**src/rtl/seg_time_mux_pkg.sv**
```systemverilog
// seg_time_mux_pkg: shared types and constants for the two-digit seven-segment
// time multiplexer and the reusable hex decoder.
//   state_e    : display phase (blank before digit 0, show 0, blank before 1, show 1)
//   SEG_OFF    : active-low segment pattern with every segment dark
//   SegTable   : hex digit -> active-low {g,f,e,d,c,b,a}, indexed by the digit value
//   max_u      : larger of two unsigned values, used for counter sizing
package seg_time_mux_pkg;

  typedef enum logic [1:0] {
    StBlank0 = 2'd0,
    StShow0  = 2'd1,
    StBlank1 = 2'd2,
    StShow1  = 2'd3
  } state_e;

  localparam logic [6:0] SEG_OFF = 7'h7F;

  // Packed so that element [n] is the pattern for hex digit n (listed F down to 0).
  localparam logic [15:0][6:0] SegTable = {
    7'h0E, 7'h06, 7'h21, 7'h46,  // F E d C
    7'h03, 7'h08, 7'h10, 7'h00,  // b A 9 8
    7'h78, 7'h02, 7'h12, 7'h19,  // 7 6 5 4
    7'h30, 7'h24, 7'h79, 7'h40   // 3 2 1 0
  };

  function automatic int unsigned max_u(input int unsigned a, input int unsigned b);
    return (a > b) ? a : b;
  endfunction

endpackage

```
**src/rtl/seven_seg_decoder.sv**
```systemverilog
// seven_seg_decoder: purely combinational hex to seven-segment decoder.
// Shared with other labs; output is active-low, bit order {g,f,e,d,c,b,a}.
//   hex_i   [3:0] : hex digit to display
//   seg_n_o [6:0] : active-low segment pattern
module seven_seg_decoder
  import seg_time_mux_pkg::*;
(
  input  logic [3:0] hex_i,
  output logic [6:0] seg_n_o
);

  assign seg_n_o = SegTable[hex_i];

endmodule

```
**src/rtl/seg_time_mux.sv**
```systemverilog
// seg_time_mux: drives a dual common-anode seven-segment display from one shared
// active-low segment bus. The two digits alternate, each shown for DWELL_CYCLES
// clocks, with BLANK_CYCLES clocks of both anodes off in between so the bus never
// changes under a lit anode. Sequence: blank0 -> show0 -> blank1 -> show1 -> blank0.
// All outputs are registered.
//
// Ports:
//   clk        : system clock
//   reset      : synchronous, active-low reset
//   s0, s1     : hex digits for display 0 and display 1
//   seg [6:0]  : segment bus {g,f,e,d,c,b,a}, active-low
//   an0, an1   : anode enables for display 0 / 1, active-low
//
// Build option SEG_TIME_MUX_SAMPLE_HOLD_EN: when defined, each digit is captured on
// the edge entering its show phase and held for the whole dwell; when undefined the
// bus follows the live input with one clock of latency.
module seg_time_mux
  import seg_time_mux_pkg::*;
#(
  parameter int unsigned DWELL_CYCLES = 40000,
  parameter int unsigned BLANK_CYCLES = 2000
) (
  input  logic       clk,
  input  logic       reset,
  input  logic [3:0] s0,
  input  logic [3:0] s1,
  output logic [6:0] seg,
  output logic       an0,
  output logic       an1
);

  localparam int unsigned CntMax = max_u(DWELL_CYCLES, BLANK_CYCLES);
  localparam int unsigned CntW   = $clog2(CntMax + 1);

  localparam logic [CntW-1:0] DwellLast = CntW'(DWELL_CYCLES - 1);
  localparam logic [CntW-1:0] BlankLast = CntW'(BLANK_CYCLES - 1);

  state_e          state_q;
  logic [CntW-1:0] cnt_q;
  logic [6:0]      seg_q;
  logic            an0_q;
  logic            an1_q;

  logic [CntW-1:0] phase_last;
  logic            phase_done;
  logic [3:0]      digit;
  logic [6:0]      digit_seg;

  // Last count value of the current phase; the counter clears on every phase change.
  always_comb begin
    phase_last = BlankLast;
    if (state_q == StShow0 || state_q == StShow1) begin
      phase_last = DwellLast;
    end
  end

  assign phase_done = (cnt_q == phase_last);

`ifdef SEG_TIME_MUX_SAMPLE_HOLD_EN
  logic [3:0] hold0_q;
  logic [3:0] hold1_q;

  // Capture on the edge that moves the FSM into the matching show phase, so the
  // value is stable before the anode is driven low on the following edge.
  always_ff @(posedge clk) begin
    if (!reset) begin
      hold0_q <= 4'h0;
      hold1_q <= 4'h0;
    end else begin
      if (state_q == StBlank0 && phase_done) begin
        hold0_q <= s0;
      end
      if (state_q == StBlank1 && phase_done) begin
        hold1_q <= s1;
      end
    end
  end

  always_comb begin
    digit = hold0_q;
    if (state_q == StShow1) begin
      digit = hold1_q;
    end
  end
`else
  always_comb begin
    digit = s0;
    if (state_q == StShow1) begin
      digit = s1;
    end
  end
`endif

  seven_seg_decoder u_decoder (
    .hex_i   (digit),
    .seg_n_o (digit_seg)
  );

  // Outputs are registered from the current state, so they trail the state by one
  // clock: an anode falls on the edge after the FSM enters a show phase and rises on
  // the edge after it leaves, together with the bus returning to SEG_OFF.
  always_ff @(posedge clk) begin
    if (!reset) begin
      state_q <= StBlank0;
      cnt_q   <= '0;
      seg_q   <= SEG_OFF;
      an0_q   <= 1'b1;
      an1_q   <= 1'b1;
    end else begin
      unique case (state_q)
        StShow0: begin
          seg_q <= digit_seg;
          an0_q <= 1'b0;
          an1_q <= 1'b1;
        end
        StShow1: begin
          seg_q <= digit_seg;
          an0_q <= 1'b1;
          an1_q <= 1'b0;
        end
        default: begin
          seg_q <= SEG_OFF;
          an0_q <= 1'b1;
          an1_q <= 1'b1;
        end
      endcase

      if (phase_done) begin
        cnt_q <= '0;
        unique case (state_q)
          StBlank0: state_q <= StShow0;
          StShow0:  state_q <= StBlank1;
          StBlank1: state_q <= StShow1;
          default:  state_q <= StBlank0;
        endcase
      end else begin
        cnt_q <= cnt_q + CntW'(1);
      end
    end
  end

  assign seg = seg_q;
  assign an0 = an0_q;
  assign an1 = an1_q;

endmodule
```
**config.mk**
```make
export PLATFORM = asap7
export DESIGN_NAME = seg_time_mux
export DESIGN_NICKNAME = d
export VERILOG_FILES = /design/src/rtl/seg_time_mux_pkg.sv /design/src/rtl/seven_seg_decoder.sv /design/src/rtl/seg_time_mux.sv
export SDC_FILE = /design/constraint.sdc
export NUM_CORES = 1
export LEC_CHECK = 0
export BUFFER_PORTS_ARGS = -buffer_cell BUFx2_ASAP7_75t_R
export CORE_ASPECT_RATIO = 1.25
export CORE_MARGIN = 1
export CORE_UTILIZATION = 45
export CORNER = BC
export CTS_BUF_LIST = BUFx2_ASAP7_75t_R BUFx4_ASAP7_75t_R BUFx8_ASAP7_75t_R
export CTS_CLUSTER_SIZE = 16
export DETAILED_ROUTE_END_ITERATION = 16
export PLACE_DENSITY = 0.78
export SLEW_MARGIN = 5
export SYNTH_ARGS = -nofsm -noshare
export SYNTH_HDL_FRONTEND = slang
export SYNTH_HIERARCHICAL = 1
export SYNTH_MINIMUM_KEEP_SIZE = 0
export SYNTH_SLANG_ARGS = --single-unit
```
**constraint.sdc**
```tcl
# times in ps, capacitances in fF
create_clock -name clk -period 380 [get_ports clk]
set_clock_uncertainty 10 [all_clocks]
set_input_delay 76 -clock clk [delete_from_list [all_inputs] [get_ports clk]]
set_output_delay 76 -clock clk [all_outputs]
set_load 1 [all_outputs]
```
After elaboration in Yosys (flattened, before gate mapping). Memory sizes are Yosys's and may differ from the RTL's. A register that Yosys moved wholly into a read port is not among the register bits. Cells that the tools add are included.

Register bits: 20. Memories kept: 1. Logic and storage cells: 22. Latch bits: 0. RAM bits: 0. Input bits: 10. Bits in read-only memories: 112. Output and inout bits: 9.

Reduce and logical (&&, ||, !) cells: 6. Magnitude comparators: 0. Bitwise logic cells: 1. Equality and inequality tests: 4. Divide/modulo/power cells: 0. Muxes and demuxes: 5. Add/subtract/negate cells: 1. Multiply operators: 0. Shift operators: 0.

Memory list: (no name shown) (words 16, bits a word 7, rd ports 1, clocked after Yosys merged registers in 1, wr ports 0, RTL line seven_seg_decoder.sv:12) `assign seg_n_o = SegTable[hex_i];`.

Operators with widths (number): $add A16 B1 Y16 const B (1); $eq A16 B16 Y1 (1); $mux W16 (1); $pmux W2 S3 (1); $eq A2 B2 Y1 const B (2); $mux W4 (1); $reduce_or A2 Y1 (2); $eq A2 B1 Y1 const B (1); $logic_not A2 Y1 (1); $mux W1 (2); $reduce_and A2 Y1 (1); $logic_not A1 Y1 (1); $logic_or A1 B1 Y1 (1); $not A1 Y1 (1).

Depth between registers and ports, before layout. Gate-level depths: netlist (run 1).

Word-level depth: 5. Gate-level depth with buffers: 10. Gate-level depth less buffers: 7.

By module. Netlist (run 1), hierarchy kept.

By module, submodules not included: seg_time_mux (cells each 131, times used 1, seq. area each 7.873 sq um, area an instance 17.350 sq um); seven_seg_decoder (cells each 37, times used 1, seq. area each 0.000 sq um, area an instance 3.747 sq um).

Worst setup path before layout (run 1). Ideal clock, no wire load.

Path kind: reg-to-reg. Start: register state_q[0]. End: register seg_q[3], in the netlist seg[3]. Buffers on the path: 3. Clock period less this slack: 222.4 ps. Library setup time: 9.4 ps. Data arrival time: 202.9 ps. Data required time: 360.6 ps. Cell stages (with the launch flop): 11. Path slack: 157.6 ps. Cells stage by stage: DFFHQNx1 -> BUFx3 -> BUFx2 -> NOR2x1 -> AO21x1 -> BUFx6f -> INVx8 -> AND4x1 -> OR2x2 -> OR3x2 -> OR3x1.

Elaborated cells between the ends (all ways): 6. Those cells by class: 2 x eq/ne; 1 x mux; 3 x reduce/logical.

RTL lines: from (decl) (RTL line seg_time_mux.sv:38) `state_e state_q;`; from (signal assigned) (RTL line seg_time_mux.sv:104) `state_q <= StBlank0;`; from (signal assigned) (RTL line seg_time_mux.sv:131) `StBlank0: state_q <= StShow0;`; from (signal assigned) (RTL line seg_time_mux.sv:132) `StShow0: state_q <= StBlank1;`; $eq A2 B2 Y1 (RTL line seg_time_mux.sv:88) `if (state_q == StShow1) begin`; $mux W4 (RTL line seg_time_mux.sv:88); net digit[2] (RTL line seg_time_mux.sv:46) `logic [3:0] digit;`; to (decl) (RTL line seg_time_mux.sv:40) `logic [6:0] seg_q;`.

The timed path passes the listed nets, and every way through them passes these cells. A chain may end at the register's enable or synchronous reset.

Worst setup path after layout (run 1).
Start: register state_q[0]. End: register seg_q[6], in the netlist seg[6].

Same word-level chain as after synthesis.

==> impl_metrics.ini, run 1 <==
[final_layout]
finalNonFillerCells = 235
regArea_um2 = 7.87
multi_input_comb_area_um2 = 11.0
antenna_cells = 0
final_net_count = 190
final_layout_size_suffix_gt1_frac = 0.302
syn2layout_area_growth_pct = 9.75
fill_cells = 244

[yosys]
synth_area_per_cell_um2 = 0.126
syn_inst = 168
synth_area_leader_cell = DFFHQNx1
yosys-top-cells-count = DFFHQNx1, AND3x1, NAND2x1
ys_types = 37
yosysMostFrequentCell = DFFHQNx1
ys_warn_count = 33
synth_top_area_frac = 0.373
netlist_area_um2 = 21.1
synth_nets = 178
synthFlopType = DFFHQNx1
ys_seq_elements = 27
yosysSeqAreaShare = 0.373
async_reset_ff_frac = 0
synth_area_leaders = DFFHQNx1, AND3x1, NAND2x1

[die]
ioPinCount = 19
die_y_um = 9.66
die_area_um2 = 78.4
coreArea_um2 = 45.7
initial_utilization = 0.461
rows = 28
die_w_um = 8.12

[detailed_routing]
post_drt_wl_per_cell_um = 1.28
via_count = 1363
firstDrtPassIters = 3
initialDrtViolationCount = 6
postRouteAntennaNets = 0
drt_wl_total_um = 300
drc = 0
vias_per_cell = 5.80

[sta]
tightest_slew_ps = 98.1
max_slew_margin = 0.693
rsz0062_at_grt = false
fin_crit_sh = 0.674
period_minus_slack_ps = 256
fin_tns_setup_ps = 0
finalMaxSlewViolations = 0
timing.fmax_mhz = 3900
hold_violations = 0
setup_violations = 0

[cts]
holdBufCountCts = 0
cts_resized = 0
clk_pin_slew_ps = 33
cts_setup_buffers = 0
insertion_delay_ps = 37
clockRootBuffer = BUFx2
cts_num_sinks = 27
cts.path.max_buffers = 2
tritoncts = done
cts_buffers = 3
h-tree-depth = 1

[placement]
dp_cells = 231
hpwl_um = 230
gp_congestion = 0.479
port_buffers = 18

[min_path]
hp-class = in -> reg
min_from = reset

[worst_setup_path]
endpoint_kind = flip-flop
crit_type = reg -> reg
cp_data_required_time_ps = 402
timing.rr.start = state_q[0]
crit_path_start = state_q[0]
start_kind = flip-flop
cp_max_fo = 17
cp.arrival_ps = 278

[global_routing]
grt_pass1_wl_um = 513
grt_pass1_vias = 1355
track_usage = 0.0498
grt-ovfl-total = 0
grt_max_degree = 18

[pwr]
leakagePower_nw = 14.2
ir_drop_v = 0.00174
power.density_mw_per_mm2 = 7570

[status]
status = finished, final reports clean

[job]
maxCapViolations = 0
power breakdown:
part | total (mW) | internal (mW) | switching, mW
sequential | 0.109 | 0.108 | 0.00158
clock | 0.0460 | 0.0142 | 0.0318
combinational | 0.0202 | 0.0104 | 0.00977
total | 0.175 | 0.132 | 0.0431
routing by layer:
metal  wire, um  vias to the layer above  GRT usage
M3          155                       43      0.112
M1            -                      588          -
M7            0                        -          0
M4           13                       15     0.0136
M6            0                        0          0
M2          116                      717     0.0895
M5           15                        0     0.0268
final timing paths:
kind	end	slack, ps	cells past startpoint
setup / recovery	seg[6]	124	7
hold / removal	an1	37	2
setup reg to reg	seg[6]	124	7
hold reg to reg	cnt_q[7]	38	2
critical path: stages, from the launching register on:
cell and delay (ps):
DFFHQNx1 82, NOR2x1 32, AO21x1 45, INVx5 13, AND3x1 24, AO21x1 14, AO21x2 15, OR3x1 12
sequential cells by signal, indices dropped and copies added, names as in the netlist:
name,flops
seg,7
an0,1
an1,1
state_q,2
cnt_q,16
cell usage in the layout (no fill, tap or decap), types with 3 or more instances in the layout:
cell,count
AND2x2,5
AND3x1,19
AO21x1,11
BUFx2,22
DFFHQNx1,27
INVx1,16
NAND2x1,17
NOR2x1,4
OA21x2,5
OAI21x1,5
OR2x2,3
OR3x1,13
OR5x1,3
kinds of logic after synthesis:
group | count (synthesis) | share of synthesized area
buffers and inverters | 31 | 0.106
DFF | 27 | 0.373
xor gates and xnor gates | 3 | 0.0235
and+or+nand+nor | 78 | 0.350
AOI/OAI and AO/OA | 28 | 0.140
adders and majority gates | 1 | 0.00622
stage by stage:
stage / utilization / total power [mW] / instance area, um^2 / setup slack, ps / hold WS (ps)
after floorplan: - / 0.132 / 21.1 / 158 / 34.9
after global placement: 0.500 / 0.134 / 22.9 / 124 / 36.4
after detailed placement: 0.500 / 0.134 / 22.9 / 121 / 36.4
after CTS: 0.506 / 0.176 / 23.2 / 125 / 36.2
after global routing: 0.506 / 0.180 / 23.2 / 117 / 35.6
final: 0.506 / 0.175 / 23.2 / 124 / 36.7
layout make-up:
class / instances / share of cell area
well taps: 56 / 0.0705
flip-flops and latches: 27 / 0.340
inverters: 20 / 0.0460
clock buffers: 4 / 0.0126
repair buffers: 18 / 0.0567
multi-input cells: 110 / 0.474
(Power assumes the default switching activity.)
==> inputs of run 2 (changes only) <==
Settings changed: PLACE_DENSITY 0.78 to 0.8.
Clock period 380 ps to 209 ps, I/O delays scaled along.
==> impl_metrics.ini, run 2 (synthesized netlist as in run 1, its figures left out) <==
[die]
die_area_um2 = 78.4
die_y_um = 9.66
die_w_um = 8.12
ioPinCount = 19
rows = 28
coreArea_um2 = 45.7
initial_utilization = 0.461

[sta]
tightest_slew_ps = 46.7
hold_violations = 0
layout_setup_ws_ps = 4.45
setup_violations = 0
timing.fmax_mhz = 4890
rsz0062_at_grt = false
period_minus_slack_ps = 205
finalMaxSlewViolations = 0
max_slew_margin = 0.854
fin_crit_sh = 0.979

[worst_setup_path]
cp_max_fo = 9
start_kind = flip-flop
endpoint_kind = flip-flop
crit_path_top_delay_cell = DFFHQNx2
path_buf_inv = 2
cpMostUsedCell = AO21x1
cp_data_required_time_ps = 237
path_delay_family = compound AO/OA/AOI/OAI gates
slowest_delay_ps = 55
crit_type = reg -> reg
crit_chain = BUFx3, OA21x2, AO21x1, BUFx6f, AND3x1, AO21x1, AO21x2, OR3x1
cp.arrival_ps = 233

[global_routing]
grt_pass1_vias = 1539
grt_pass1_wl_um = 572
grt-ovfl-total = 0
track_usage = 0.0572
grt_max_degree = 16

[final_layout]
regArea_um2 = 7.89
finalNonFillerCells = 262
largest_register = cnt_q
syn2layout_area_growth_pct = 22.3
final_common_cell = DFFHQNx1
final_layout_size_suffix_gt1_frac = 0.403
final_net_count = 217
antenna_cells = 0
finalInstanceArea_um2 = 25.8
multi_input_comb_area_um2 = 11.0
most-common-layout-cells = DFFHQNx1, BUFx3, BUFx2
final_util = 0.564
largest_register_ffs = 16
fill_cells = 259

[detailed_routing]
firstDrtPassIters = 2
drt_wl_total_um = 334
initialDrtViolationCount = 32
vias_per_cell = 5.74
drc = 0
postRouteAntennaNets = 0
post_drt_wl_per_cell_um = 1.27
via_count = 1503

[min_path]
hp-class = in -> reg

[cts]
holdBufCountCts = 0
clk_pin_slew_ps = 33
h-tree-depth = 1
insertion_delay_ps = 38
cts_buffers = 3
tritoncts = done
clockRootBuffer = BUFx2
cts_num_sinks = 27
cts.path.max_buffers = 2

[pwr]
ir_drop_v = 0.00292
leakagePower_nw = 17.8
power.density_mw_per_mm2 = 12600

[placement]
placed_cell_area_um2 = 25.4
hpwl_um = 274
dpl_worst_slack_ps = 0.630
dp_cells = 257
port_buffers = 18
gp_congestion = 0.479

[status]
status = finished, final reports clean

[job]
maxCapViolations = 0
run 2: path summary, 6_finish.rpt:
path / start / cells after the start / slack [ps] / end
max: state_q[1] / 8 / 4 / seg[6]
min: reset / 2 / 2 / an1
max reg2reg: state_q[1] / 8 / 4 / seg[6]
min reg2reg: cnt_q[7] / 2 / 38 / cnt_q[7]
run 2: repair_timing:
| action | 4_1_cts | 5_1_grt |
|---|---|---|
| setup buffers | 0 | 1 |
| setup endpoints to repair | 1 | 10 |
| resized for setup | 1 | 2 |
| endpoints found under the hold margin | 0 | 0 |
run 2: worst reg2reg max path, delay by kind of cell, from the launching register on:
family / cells / stage delay [ps]
AOI/OAI and AO/OA: 4 / 67
buffers and inverters: 2 / 36
DFF: 1 / 55
and+or+nand+nor: 2 / 37
run 2: where the power goes:
group          switching (mW)  internal [mW]  leakage [nW]
clock                  0.0594         0.0215         0.163
sequential           0.000897          0.196          4.12
combinational          0.0218         0.0257          13.5
total                  0.0821          0.243          17.8
run 2: per-layer routing:
layer / vias to the layer above / wire length (um) / GRT usage
M4: 15 / 20 / 0.0142
M6: 0 / 0 / 0
M7: - / 0 / 0
M3: 47 / 189 / 0.143
M1: 642 / - / -
M5: 0 / 14 / 0.0262
M2: 799 / 109 / 0.0912
run 2: area by class of cell:
type,instances,share of cell area
multi-input cells,110,0.428
clock buffers,3,0.00847
flip-flops and latches,27,0.306
clock inverters,1,0.00226
repair buffers,45,0.151
inverters,20,0.0412
well taps,56,0.0633
run 2: through the flow:
stage | hold slack [ps] | total power, mW | setup TNS, ps
after global placement | 36.1 | 0.251 | 0
after floorplan | 27.5 | 0.240 | -37.8
final | 2.09 | 0.325 | 0
after global routing | 0.774 | 0.333 | 0
after CTS | 1.25 | 0.327 | 0
after detailed placement | 36.3 | 0.252 | 0
==> inputs of run 3 (changes only) <==
Settings changed: GPL_ROUTABILITY_DRIVEN set to 1, MAX_ROUTING_LAYER set to M5.
==> impl_metrics.ini, run 3 (synthesized netlist as in run 1, its figures left out) <==
[status]
status = finished, final reports clean

[sta]
tightest_slew_ps = 47.2
hold_violations = 0
rsz0062_at_grt = true
timing.fmax_mhz = 4820
fin_crit_sh = 0.993
timing.hold.ws_ps = 0.839
period_minus_slack_ps = 207
finalMaxSlewViolations = 0
fin_tns_setup_ps = 0
max_slew_margin = 0.852
setup_violations = 0

[final_layout]
most-common-layout-cells = DFFHQNx1, BUFx3, BUFx2
antenna_cells = 0
final_layout_size_suffix_gt1_frac = 0.408
syn2layout_area_growth_pct = 22.4
final_net_count = 217
largest_register_ffs = 16
fill_cells = 241
largest_register = cnt_q
finalInstanceArea_um2 = 25.8
final_common_cell = DFFHQNx1

[pwr]
power.density_mw_per_mm2 = 12800
ir_drop_v = 0.00357
power.total_uw = 331
leakagePower_nw = 17.7

[detailed_routing]
wl_m2_um = 113
drt_wl_total_um = 329
postRouteAntennaNets = 0
post_drt_wl_per_cell_um = 1.26
vias_per_cell = 5.62
m3_length_um = 184
dr_wl_m4_um = 19
firstDrtPassIters = 3
drc = 0
via_count = 1472
initialDrtViolationCount = 18

[cts]
cts.path.max_buffers = 2
cts_buffers = 3
clk_pin_slew_ps = 36
h-tree-depth = 1
cts_num_sinks = 27
insertion_delay_ps = 39
holdBufCountCts = 0
clockRootBuffer = BUFx2
tritoncts = done

[die]
die_area_um2 = 78.4
initial_utilization = 0.461
coreArea_um2 = 45.7
die_y_um = 9.66
ioPinCount = 19
rows = 28
die_w_um = 8.12

[min_path]
hp-class = in -> reg

[global_routing]
track_usage = 0.0741
grt_pass1_wl_um = 576
grt_pass1_vias = 1506
grt_max_degree = 17
grt-ovfl-total = 0

[worst_setup_path]
setup.reg_to_reg.worst_slack_ps = 2
crit_type = reg -> reg
start_kind = flip-flop
cp.arrival_ps = 236
endpoint_kind = flip-flop
cp_max_fo = 9
cp_data_required_time_ps = 237

[placement]
placed_cell_area_um2 = 25.4
hpwl_um = 270
gp_congestion = 0.510
port_buffers = 18

[job]
maxCapViolations = 0
[run 3: cell types whose count changed in the layout (fill, tap and decap cells not counted)]
cell | before | now
BUFx6f | 4 | 3
INVx4 | 0 | 1
BUFx4f | 0 | 1
INVx1 | 16 | 15
[run 3: worst paths after layout]
| path | startpoint | endpoint | depth (start not counted) |
|---|---|---|---|
| setup / recovery | state_q[1] | seg[6] | 8 |
| hold / removal | reset | an1 | 2 |
| setup reg to reg | state_q[1] | seg[6] | 8 |
| hold reg to reg | cnt_q[14] | cnt_q[14] | 2 |
[run 3: repair_timing]
action / in CTS / in global routing
endpoints found under the setup margin: 0 / 17
setup buffers: 0 / 1
gates resized for setup: 0 / 3
[run 3: cell type report]
type                       count  area (um^2)  area share
sequential                    27         7.89       0.305
inverter                      20         1.08      0.0418
clock buffer                   3        0.219     0.00847
clock inverter                 1       0.0875     0.00339
multi-input combinational    110         11.0       0.427
tap                           56         1.63      0.0632
timing repair buffer          45         3.88       0.150
[run 3: power breakdown]
| part | leakage, nW | switching (mW) | internal, mW | total, mW |
|---|---|---|---|---|
| clock | 0.196 | 0.0636 | 0.0234 | 0.0869 |
| combinational | 13.4 | 0.0217 | 0.0257 | 0.0474 |
| sequential | 4.12 | 0.000919 | 0.196 | 0.197 |
[run 3: routing by layer]
layer | vias up | share of wire | global-route usage
M1 | 641 | - | -
M2 | 763 | 0.34 | 0.0952
M3 | 53 | 0.56 | 0.139
M4 | 15 | 0.058 | 0.0168
M5 | 0 | 0.030 | 0.0222
M6 | 0 | 0 | -
M7 | - | 0 | -
[run 3: through the flow]
stage | setup slack, ps | std cells | utilization
finish | 1.56 | 262 | 0.565
global route | -3.70 | 262 | 0.565
CTS | 1.76 | 261 | 0.562
detailed placement | -0.622 | 257 | 0.555
global placement | 2.05 | 257 | 0.555
floorplan | -10.6 | 168 | -
[run 3: worst max-delay path, stage by stage (launching register included)]
cell and delay (ps):
DFFHQNx2 56, BUFx3 19, OA21x2 16, AO21x1 17, BUFx6f 17, AND3x1 17, AO21x1 17, AO21x2 16
OR3x1 20
